## src/rtl/decoder_pkg.sv

```systemverilog
// Shared types and constants for the registered 3-to-8 one-hot decoder.
package decoder_pkg;

  localparam int IN_W  = 3;
  localparam int OUT_W = 8;

  typedef logic [IN_W-1:0]  sel_t;
  typedef logic [OUT_W-1:0] onehot_t;

  localparam onehot_t DEC_IDLE = '0;

endpackage : decoder_pkg

```

## src/rtl/decoder_3to8_comb.sv

```systemverilog
// Pure combinational binary-to-one-hot decode, active-high, gated by en.
// Unknown or disabled selects resolve to DEC_IDLE so X never reaches the flops.
module decoder_3to8_comb
  import decoder_pkg::*;
(
  input  logic [IN_W-1:0]  in,
  input  logic             en,
  output logic [OUT_W-1:0] out
);

  always_comb begin
    out = DEC_IDLE;
    if (en) begin
      case (in)
        3'd0:    out = 8'b0000_0001;
        3'd1:    out = 8'b0000_0010;
        3'd2:    out = 8'b0000_0100;
        3'd3:    out = 8'b0000_1000;
        3'd4:    out = 8'b0001_0000;
        3'd5:    out = 8'b0010_0000;
        3'd6:    out = 8'b0100_0000;
        3'd7:    out = 8'b1000_0000;
        default: out = DEC_IDLE;
      endcase
    end
  end

endmodule : decoder_3to8_comb

```

## src/rtl/decoder_3to8.sv

```systemverilog
// Registered 3-to-8 one-hot decoder with optional active-low output polarity.
// One cycle latency, one select per cycle; out is driven only from flops.
module decoder_3to8 #(
  parameter int IN_W       = 3,
  parameter int OUT_W      = 8,
  parameter bit ACTIVE_LOW = 1'b0
) (
  input  logic             clk,
  input  logic             rst,
  input  logic             en,
  input  logic [IN_W-1:0]  in,
  output logic [OUT_W-1:0] out,
  output logic             out_valid
);

  localparam logic [OUT_W-1:0] INACTIVE = ACTIVE_LOW ? {OUT_W{1'b1}} : {OUT_W{1'b0}};

  logic [OUT_W-1:0] dec_w;
  logic [OUT_W-1:0] out_d;
  logic [OUT_W-1:0] out_q;
  logic             valid_d;
  logic             valid_q;

  decoder_3to8_comb u_comb (
    .in  (in),
    .en  (en),
    .out (dec_w)
  );

  // dec_w is already gated by en and idle on unknown selects, so any set bit
  // means a genuine decode happened this cycle.
  assign valid_d = |dec_w;
  assign out_d   = ACTIVE_LOW ? ~dec_w : dec_w;

  always_ff @(posedge clk) begin
    if (rst) begin
      out_q   <= INACTIVE;
      valid_q <= 1'b0;
    end else begin
      out_q   <= out_d;
      valid_q <= valid_d;
    end
  end

  assign out       = out_q;
  assign out_valid = valid_q;

`ifndef SYNTHESIS
  logic [OUT_W-1:0] out_act;
  assign out_act = ACTIVE_LOW ? ~out_q : out_q;

  a_valid_onehot : assert property (@(posedge clk) disable iff (rst)
    valid_q |-> $onehot(out_act));

  a_idle_inactive : assert property (@(posedge clk) disable iff (rst)
    !valid_q |-> (out_act == decoder_pkg::DEC_IDLE));
`endif

endmodule : decoder_3to8

```

## config.mk

```make
export PLATFORM = asap7
export DESIGN_NAME = decoder_3to8
export DESIGN_NICKNAME = d
export VERILOG_FILES = /design/src/rtl/decoder_pkg.sv /design/src/rtl/decoder_3to8_comb.sv /design/src/rtl/decoder_3to8.sv
export SDC_FILE = /design/constraint.sdc
export NUM_CORES = 1
export LEC_CHECK = 0
export BUFFER_PORTS_ARGS = -buffer_cell BUFx3_ASAP7_75t_R
export CAP_MARGIN = 20
export CELL_PAD_IN_SITES_DETAIL_PLACEMENT = 1
export CELL_PAD_IN_SITES_GLOBAL_PLACEMENT = 2
export CORE_MARGIN = 1.2
export CORE_UTILIZATION = 23
export CORNER = TC
export DETAILED_ROUTE_END_ITERATION = 10
export HOLD_SLACK_MARGIN = 12.0
export PLACE_DENSITY_LB_ADDON = 0.1
export SLEW_MARGIN = 20
export SYNTH_ARGS = -nofsm -noshare
export SYNTH_HDL_FRONTEND = slang
export SYNTH_SLANG_ARGS = --single-unit
```

## constraint.sdc

```tcl
# times in ps, capacitances in fF
create_clock -name clk -period 90 [get_ports clk]
set_input_delay 22.5 -clock clk [delete_from_list [all_inputs] [get_ports clk]]
set_output_delay 22.5 -clock clk [all_outputs]
set_load 1 [all_outputs]
```

# --- Word level (Yosys, flattened, before mapping) ---
# Memory sizes are Yosys's and may differ from the RTL's.
# Cells that the tools add are included.
word_totals:
  memories: 1
  word_cells: 5
  latch_bits: 0
  in_bits: 6
  out_inout_bits: 9
  mem_bits_ro: 64
  regBits: 9
  mem_bits_rw: 0
op_classes:
  n_reduce_logical: 1
  n_shift: 0
  muxes: 1
  bitwise: 0
  n_mul: 0
  order_cmp: 0
  n_addsub: 0
  n_eq_ne: 0
  div: 0
mem_list:
  columns: ["memory", "words", "width", "rd", "rd_ports_with_merged_regs", "wr", "line_no", "rtl"]
  rows:
  - ["(no name shown)", 8, 8, 1, 0, 0, "decoder_3to8_comb.sv:14", "case (in)"]
ops:
  columns: ["op", "n"]
  rows:
  - ["2-to-1 mux 8 bit", 1]
  - ["OR reduction 8 bit", 1]

# --- Depth between registers and ports, before layout ---
# Gate-level depths: netlist (run 1).
# An unclocked memory read counts as a cell.
depth:
  ltp_word: 3
  depth_mapped: 2
  ltp_nobuf: 2

# --- Hierarchy ---
# A second synthesis (run 1) with hierarchy kept.
unflattened:
  hier_cells: 42
  area_unflattened_um2: 5.249
by_module_without_submodules:
  columns: ["mod", "cells_each", "seq_area_each_um2", "n_inst", "area_each_um2"]
  rows:
  - ["decoder_3to8", 30, 2.624, 1, 4.068]
  - ["decoder_3to8_comb", 12, 0.000, 1, 1.181]

# --- Worst setup path before layout (run 1) ---
# Ideal clock, no wire load.
synth_timing:
  path_kind: "input -> register"
  startpoint: "input rst"
  endpoint: "register out_q[2], in the netlist out[2]"
  path_buffers: 0
  cell_stages: 2
  t_arrival_ps: 71.8
  required_time_ps: 69.1
  setup_slack_ps: -2.7
  setup_time_ps: 20.9
  path_cell_list: "INVx3 > AND5x1"
synth_rtl:
  columns: ["item", "line_no", "rtl"]
  rows:
  - ["start: declaration", "decoder_3to8.sv:9", "input logic rst,"]
  - ["end signal: assignment", "decoder_3to8.sv:40", "out_q <= out_d;"]
  - ["end: declaration", "decoder_3to8.sv:20", "logic [OUT_W-1:0] out_q;"]
# No word-level cell between the ends.

# --- Worst setup path after layout (run 1) ---
layout_timing:
  startpoint: "register out_q[1], in the netlist out[1]"
  endpoint: "output out[1]"
layout_rtl:
  columns: ["item", "line_no", "rtl"]
  rows:
  - ["end: declaration", "decoder_3to8.sv:12", "output logic [OUT_W-1:0] out,"]
# No word-level cell between the ends.

==> impl_metrics.json, run 1 <==
{
  "dieWidth_um": 6.75,
  "grt-ovfl-total": 0,
  "synthesis.nets": 38,
  "dieArea_um2": 45.6,
  "final_cells": 89,
  "place_congestion": 0.449,
  "ir_drop_v": 0.00668,
  "maxCapViolations": 0,
  "hold_depth": 3,
  "dp_cells": 76,
  "fin_ws_ps": -49.0,
  "drt_iter0_drc": 7,
  "grt_pass1_vias": 379,
  "htree_levels": 1,
  "slew_headroom": 0.936,
  "synthCells": 32,
  "pin_count": 15,
  "drtAntennaViolNets": 0,
  "cp_slowest_cell": "DFFHQNx1",
  "ys_top_cells_by_area": "DFFHQNx1 60%, AND5x1 16%, INVx1 11%",
  "drc": 0,
  "hold_viol_final": 0,
  "cp_num_buf_inv": 2,
  "rsz0062_at_grt": "yes",
  "path_cells": "INVx1, BUFx3",
  "outcome": "finished, violations left",
  "synthDominantCellAreaShare": 0.602,
  "required_ps": 68,
  "drive_above_1_share": 0.542,
  "setup-tns-final_ps": -434,
  "cp_data_arrival_time_ps": 116,
  "syn_area_per_cell_um2": 0.136,
  "p_leak_nw": 6.56,
  "setup_viol": 9,
  "totalWireLength_um": 90,
  "power_density_nw_per_um2": 31500,
  "nNetsFinal": 66,
  "period_needed_ps": 139,
  "wl_per_cell_um": 1.01,
  "coreArea_um2": 17.3,
  "worstMarginPinSlew_ps": 20.5,
  "viasPerCell": 3.91,
  "synth.distinct_cells": 7,
  "period_share": 1.54,
  "fmax_mhz": 7200,
  "cts_resized": 0,
  "grt_pass1_wl_um": 153,
  "cts_tree": "built",
  "drt_pre_antenna_iters": 3,
  "detailedPlace.worstSlack_ps": -23.8,
  "die_h_um": 6.75,
  "cts_made_buffers": 3,
  "ys_seq_area_frac": 0.602,
  "clock-sinks": 9,
  "clock_path_buffers": 2,
  "slowest_delay_ps": 51,
  "vias": 348,
  "cp_max_fo": 1,
  "dpl.hpwl_um": 67.8,
  "min_to": "out[1]",
  "post-route-util": 0.430,
  "filler_cell_count": 121,
  "ys_warn_count": 1,
  "diodes": 0,
  "grt_max_degree": 10,
  "crit_path_end_kind": "primary output",
  "clkTransAtPathRegs_ps": 17,
  "syn_area_um2": 4.36,
  "grt_usage": 0.0299,
  "synth_top_cell_by_area": "DFFHQNx1",
  "critical_path.top_delay_family": "flip-flops",
  "area_delta_synth_final_pct": 70.6,
  "hold_start": "rst",
  "clockRootBuffer": "BUFx2",
  "min_path_type": "input pin to flop",
  "power_mw": 0.234,
  "violations": "setup timing",
  "startpoint_type": "flop",
  "path_class": "flop to primary output",
  "num_rows": 15,
  "io_buffers": 14,
  "start_util": 0.252,
  "drv_slew": 0,
  "synth-seq-cells": 9
}
-- cell families after synthesis --
logic type	share of synthesized area
buffers and inverters	0.144
and+or+nand+nor	0.254
DFF	0.602
-- timing repair --
item | CTS | global route
endpoints found under the hold margin | 9 | 1
pin swaps | 0 | 0
endpoints found under the setup margin | 9 | 9
hold buffers | 8 | 1
setup buffers | 0 | 0
gates cloned | 0 | 0
-- sequential cells by signal, summed over array words and instances, names as in the netlist --
register / flops
out_valid: 1
out: 8
-- worst max path at each step --
| stage | cells after the start | slack (ps) | endpoint | start |
|---|---|---|---|---|
| finish | 2 | -49 | out[1] | out[1] |
| global route | 2 | -57 | out[4] | out[4] |
| CTS | 2 | -51 | out[7] | out[7] |
| detailed placement | 3 | -24 | out[5] | rst |
| global placement | 3 | -24 | out[2] | in[2] |
| floorplan | 2 | 0.7 | out[2] | rst |
-- worst min-delay path: cells and delay by family --
kind          cells  cell delay, ps
simple gates      1              24
buf+inv           2              23
-- cell type report --
cell class	count	area, um^2	area share
multi-input combinational	10	1.11	0.149
clock buffer	4	0.292	0.0392
timing repair buffer	23	1.88	0.253
tap	30	0.875	0.118
inverter	13	0.656	0.0882
sequential	9	2.62	0.353
-- cells in the final DEF (no fill, tap or decap), drive strengths merged --
| master | Yosys | final |
|---|---|---|
| AND2 | 1 | 1 |
| NOR2 | 1 | 1 |
| BUF | 0 | 27 |
| AND5 | 6 | 6 |
| INV | 13 | 13 |
| DFFHQN | 9 | 9 |
| AND4 | 2 | 2 |
-- cells in the mapped netlist --
master,count
INVx1,11
INVx3,2
NOR2x1,1
AND4x2,2
AND2x2,1
DFFHQNx1,9
AND5x1,6
-- report_power, final --
| part | switching (mW) | internal (mW) |
|---|---|---|
| Clock | 0.0392 | 0.0448 |
| Sequential | 0.000635 | 0.121 |
| Combinational | 0.0130 | 0.0151 |
-- per-stage QoR --
step / hold WS, ps / cell area (um^2)
after detailed placement: 49.3 / 6.49
after global placement: 49.4 / 6.49
final: 17.2 / 7.44
after CTS: 12.1 / 7.36
after floorplan: 25.7 / 4.39
after global routing: 14.9 / 7.44
-- routing by layer --
| layer | vias up | GRT usage | part of all wire | wire [um] |
|---|---|---|---|---|
| M3 | 22 | 0.0470 | 0.42 | 38 |
| M7 | - | 0 | 0 | 0 |
| M4 | 8 | 0.0259 | 0.13 | 12 |
| M6 | 0 | 0 | 0 | 0 |
| M2 | 160 | 0.0533 | 0.37 | 33 |
| M5 | 0 | 0.0247 | 0.067 | 6 |
| M1 | 158 | - | - | - |
Note: power is estimated with default switching activity, not from simulation.
==> inputs of run 2 (changes only) <==
- CORE_MARGIN: 1.2 -> 1
==> run 2 against run 1 <==
The flow still finishes with violations (setup timing). Non-clock buffer count decreased by 1. Clock-buffer cell count unchanged. Flip-flop and latch count unchanged. Worst hold slack got worse by 3.3 ps.
==> impl_metrics.json, run 2 (synthesis results as in run 1) <==
{
  "cts_resized": 0,
  "final_common_cell": "BUFx3",
  "period_needed_ps": 139,
  "io_buffers": 14,
  "diodes": 0,
  "cp_data_arrival_time_ps": 116,
  "worstMarginPinSlew_ps": 20.5,
  "fin_ws_ps": -48.6,
  "area_delta_synth_final_pct": 68.9,
  "maxCapViolations": 0,
  "htree_levels": 1,
  "hold_start": "in[0]",
  "period_share": 1.54,
  "ir_drop_v": 0.00589,
  "viasPerCell": 3.94,
  "grt_pass1_vias": 388,
  "wl_per_cell_um": 0.886,
  "dieWidth_um": 6.35,
  "start_util": 0.249,
  "post-route-util": 0.421,
  "fmax_mhz": 7220,
  "clockRootBuffer": "BUFx2",
  "drv_slew": 0,
  "grt_max_degree": 10,
  "drive_above_1_share": 0.534,
  "required_ps": 68,
  "dieArea_um2": 40.4,
  "drc": 0,
  "hold_depth": 3,
  "largest_reg_flops": 8,
  "hold_viol_final": 0,
  "nNetsFinal": 65,
  "cts_made_buffers": 3,
  "dpl.hpwl_um": 60.7,
  "slew_headroom": 0.936,
  "drtAntennaViolNets": 0,
  "coreArea_um2": 17.5,
  "grt-ovfl-total": 0,
  "pin_count": 15,
  "cp_slowest_cell": "DFFHQNx1",
  "crit_path_end_kind": "primary output",
  "seq_area_um2": 2.62,
  "num_rows": 15,
  "slowest_delay_ps": 51,
  "violations": "setup timing",
  "die_h_um": 6.35,
  "cts_tree": "built",
  "startpoint_type": "flop",
  "setup_viol": 10,
  "final_cell_mix": "14 x BUFx3, 12 x BUFx2, 11 x INVx1",
  "place_congestion": 0.462,
  "drt_pre_antenna_iters": 2,
  "min_to": "out[0]",
  "min_path_type": "input pin to flop",
  "dp_cells": 76,
  "rsz0062_at_grt": "yes",
  "outcome": "finished, violations left",
  "totalWireLength_um": 78,
  "clock_path_buffers": 2,
  "clock-sinks": 9,
  "path_class": "flop to primary output",
  "drt_iter0_drc": 4,
  "path_cells": "INVx1, BUFx3",
  "final_cells": 88,
  "cp_max_fo": 1,
  "p_leak_nw": 6.48,
  "power_density_nw_per_um2": 31600,
  "holdWs_ps": 13.8,
  "clkTransAtPathRegs_ps": 17,
  "cts_setup_buffers": 0,
  "filler_cell_count": 110,
  "multiInputGateArea_um2": 1.11,
  "grt_pass1_wl_um": 148,
  "grt_usage": 0.0312,
  "vias": 347
}
==> run 2: cell count changes in the layout (fill, tap and decap cells not counted), sizes merged <==
cell,before,now
BUF,27,26
==> run 2: area by class of cell <==
| class | instances | area share |
|---|---|---|
| clock buffer | 4 | 0.0396 |
| inverter | 13 | 0.0891 |
| multi-input combinational | 10 | 0.150 |
| sequential | 9 | 0.356 |
| tap | 30 | 0.119 |
| timing repair buffer | 22 | 0.246 |
==> run 2: worst max path at each step <==
stage            from      to  slack, ps  depth (start not counted)
2_1_floorplan     rst  out[2]        0.7                          2
3_5_place_dp      rst  out[7]        -24                          3
6_report       out[4]  out[4]        -49                          2
5_1_grt        out[0]  out[0]        -55                          2
3_3_place_gp    in[2]  out[3]        -24                          3
4_1_cts        out[4]  out[4]        -49                          2
==> run 2: per-stage QoR <==
stage	area [um^2]	TNS, ps	setup WS [ps]	power, mW
2_1_floorplan	4.39	0	0.663	0.134
5_1_grt	7.36	-489	-54.8	0.240
4_1_cts	7.29	-441	-49.4	0.234
3_5_place_dp	6.49	-227	-23.8	0.148
3_3_place_gp	6.49	-220	-23.8	0.147
6_report	7.36	-438	-48.6	0.233
==> run 2: timing repair <==
action                     in CTS  in global routing
gates cloned                    0                  0
setup endpoints to repair       9                  9
hold buffers                    7                  1
hold endpoints to repair        9                  2
==> run 2: power breakdown <==
group / leakage (nW) / internal [mW] / switching, mW / total, mW
combinational: 4.22 / 0.0146 / 0.0125 / 0.0271
sequential: 1.99 / 0.121 / 0.000629 / 0.122
clock: 0.273 / 0.0448 / 0.0389 / 0.0837
==> run 2: per-layer routing <==
metal / track usage / wire length, um
M2: 0.0565 / 31
M3: 0.0508 / 33
M4: 0.0247 / 10
M5: 0.0253 / 3
M6: 0 / 0
M7: 0 / 0
==> run 2: critical path: cells and delay by family (launching register included) <==
| family | cells | cell delay (ps) |
|---|---|---|
| buffers and inverters | 2 | 27 |
| flip-flops | 1 | 51 |
==> inputs of run 3 (changes only) <==
- SETUP_SLACK_MARGIN: unset -> 5.0
==> run 3 against run 2 <==
The flow still finishes with violations (setup timing). Worst setup slack worse by 2.2 ps. Non-clock buffer count down 5. Total power up 19%. Clock power up 47%. Critical endpoint is now out[7]. Largest cell class unchanged.
==> impl_metrics.json, run 3 (synthesis results as in run 1) <==
{
  "outcome": "finished, violations left",
  "violations": "setup timing",
  "final_cell_mix": "14 x BUFx3, 10 x INVx1, 9 x DFFHQNx1",
  "dieArea_um2": 40.4,
  "hold_viol_final": 0,
  "required_ps": 68,
  "period_needed_ps": 141,
  "cp_max_fo": 1,
  "diodes": 0,
  "clkTransAtPathRegs_ps": 19,
  "totalWireLength_um": 85,
  "slowest_delay_ps": 51,
  "power_density_nw_per_um2": 32900,
  "hold_start": "rst",
  "grt_usage": 0.0300,
  "holdWs_ps": 14.7,
  "wl_m2_um": 34,
  "grt_pass1_wl_um": 148,
  "worstMarginPinSlew_ps": 30.8,
  "die_h_um": 6.35,
  "fmax_mhz": 7100,
  "num_rows": 15,
  "area_delta_synth_final_pct": 93.3,
  "seq_area_um2": 2.62,
  "cts_tree": "built",
  "path_class": "flop to primary output",
  "clock-sinks": 9,
  "period_share": 1.56,
  "grt_max_degree": 10,
  "cp_data_arrival_time_ps": 118,
  "clock_path_buffers": 2,
  "cp_slowest_cell": "DFFHQNx1",
  "setup-tns-final_ps": -448,
  "wl_per_cell_um": 1.02,
  "m4_length_um": 9,
  "rsz0062_at_grt": "yes",
  "min_path_type": "input pin to flop",
  "m3WireLength_um": 39,
  "post-route-util": 0.482,
  "dpl.hpwl_um": 77.5,
  "cts_setup_buffers": 0,
  "nNetsFinal": 60,
  "dieWidth_um": 6.35,
  "clockRootBuffer": "BUFx2",
  "io_buffers": 14,
  "path_cells": "INVx1, BUFx3",
  "grt-ovfl-total": 0,
  "grt_pass1_vias": 369,
  "drt_pre_antenna_iters": 1,
  "slew_headroom": 0.904,
  "crit_path_end_kind": "primary output",
  "largest_reg_flops": 8,
  "startpoint_type": "flop",
  "ir_drop_v": 0.00847,
  "viasPerCell": 3.95,
  "drv_slew": 0,
  "pin_count": 15,
  "hold_depth": 3,
  "min_to": "out[0]",
  "drtAntennaViolNets": 0,
  "cts_made_buffers": 3,
  "htree_levels": 1,
  "final_common_cell": "BUFx3",
  "coreArea_um2": 17.5,
  "start_util": 0.249,
  "drt_iter0_drc": 0,
  "maxCapViolations": 0,
  "place_congestion": 0.468,
  "fin_ws_ps": -50.8,
  "p_leak_nw": 7.15,
  "drc": 0,
  "drive_above_1_share": 0.642,
  "setup_viol": 9,
  "dr.max_layer_used": "M5",
  "vias": 328,
  "multiInputGateArea_um2": 2.22,
  "filler_cell_count": 114
}
==> run 3: layer usage <==
layer,up-vias,track usage
M1,146,-
M4,6,0.0299
M6,0,0
M5,0,0.0126
M7,-,0
M3,18,0.0547
M2,158,0.0518
==> run 3: repair_timing <==
item	4_1_cts	5_1_grt
hold buffers	2	0
endpoints found under the hold margin	2	0
setup endpoints to repair	9	9
gates resized for setup	0	0
==> run 3: critical path, delay by kind of cell, from the launching register on <==
| kind | cells | cell delay, ps |
|---|---|---|
| buffers and inverters | 2 | 28 |
| DFF | 1 | 51 |
==> run 3: worst max path at each step <==
stage	startpoint	end	cells past startpoint
floorplan	in[2]	out[2]	2
global placement	in[2]	out[2]	3
detailed placement	in[2]	out[3]	3
CTS	out[3]	out[3]	2
global route	out[7]	out[7]	2
finish	out[7]	out[7]	2
==> run 3: metrics by stage <==
stage | power [mW] | setup WS (ps) | cells | cell area [um^2]
after floorplan | 0.137 | 3.32 | 32 | 5.61
after global placement | 0.157 | -26.6 | 77 | 7.86
after detailed placement | 0.157 | -27.5 | 77 | 7.86
after CTS | 0.279 | -52.2 | 83 | 8.43
after global routing | 0.284 | -57.0 | 83 | 8.43
final | 0.277 | -50.8 | 83 | 8.43
==> run 3: layout make-up <==
class / instances / share of cell area
clock buffer: 4 / 0.0502
inverter: 13 / 0.0917
multi-input combinational: 10 / 0.263
sequential: 9 / 0.311
tap: 30 / 0.104
timing repair buffer: 17 / 0.180
==> run 3: report_power, final <==
group / switching [mW] / leakage [nW] / internal [mW]
clock: 0.0427 / 0.512 / 0.0803
combinational: 0.0178 / 4.65 / 0.0148
sequential: 0.000650 / 1.99 / 0.121
total: 0.0611 / 7.15 / 0.216
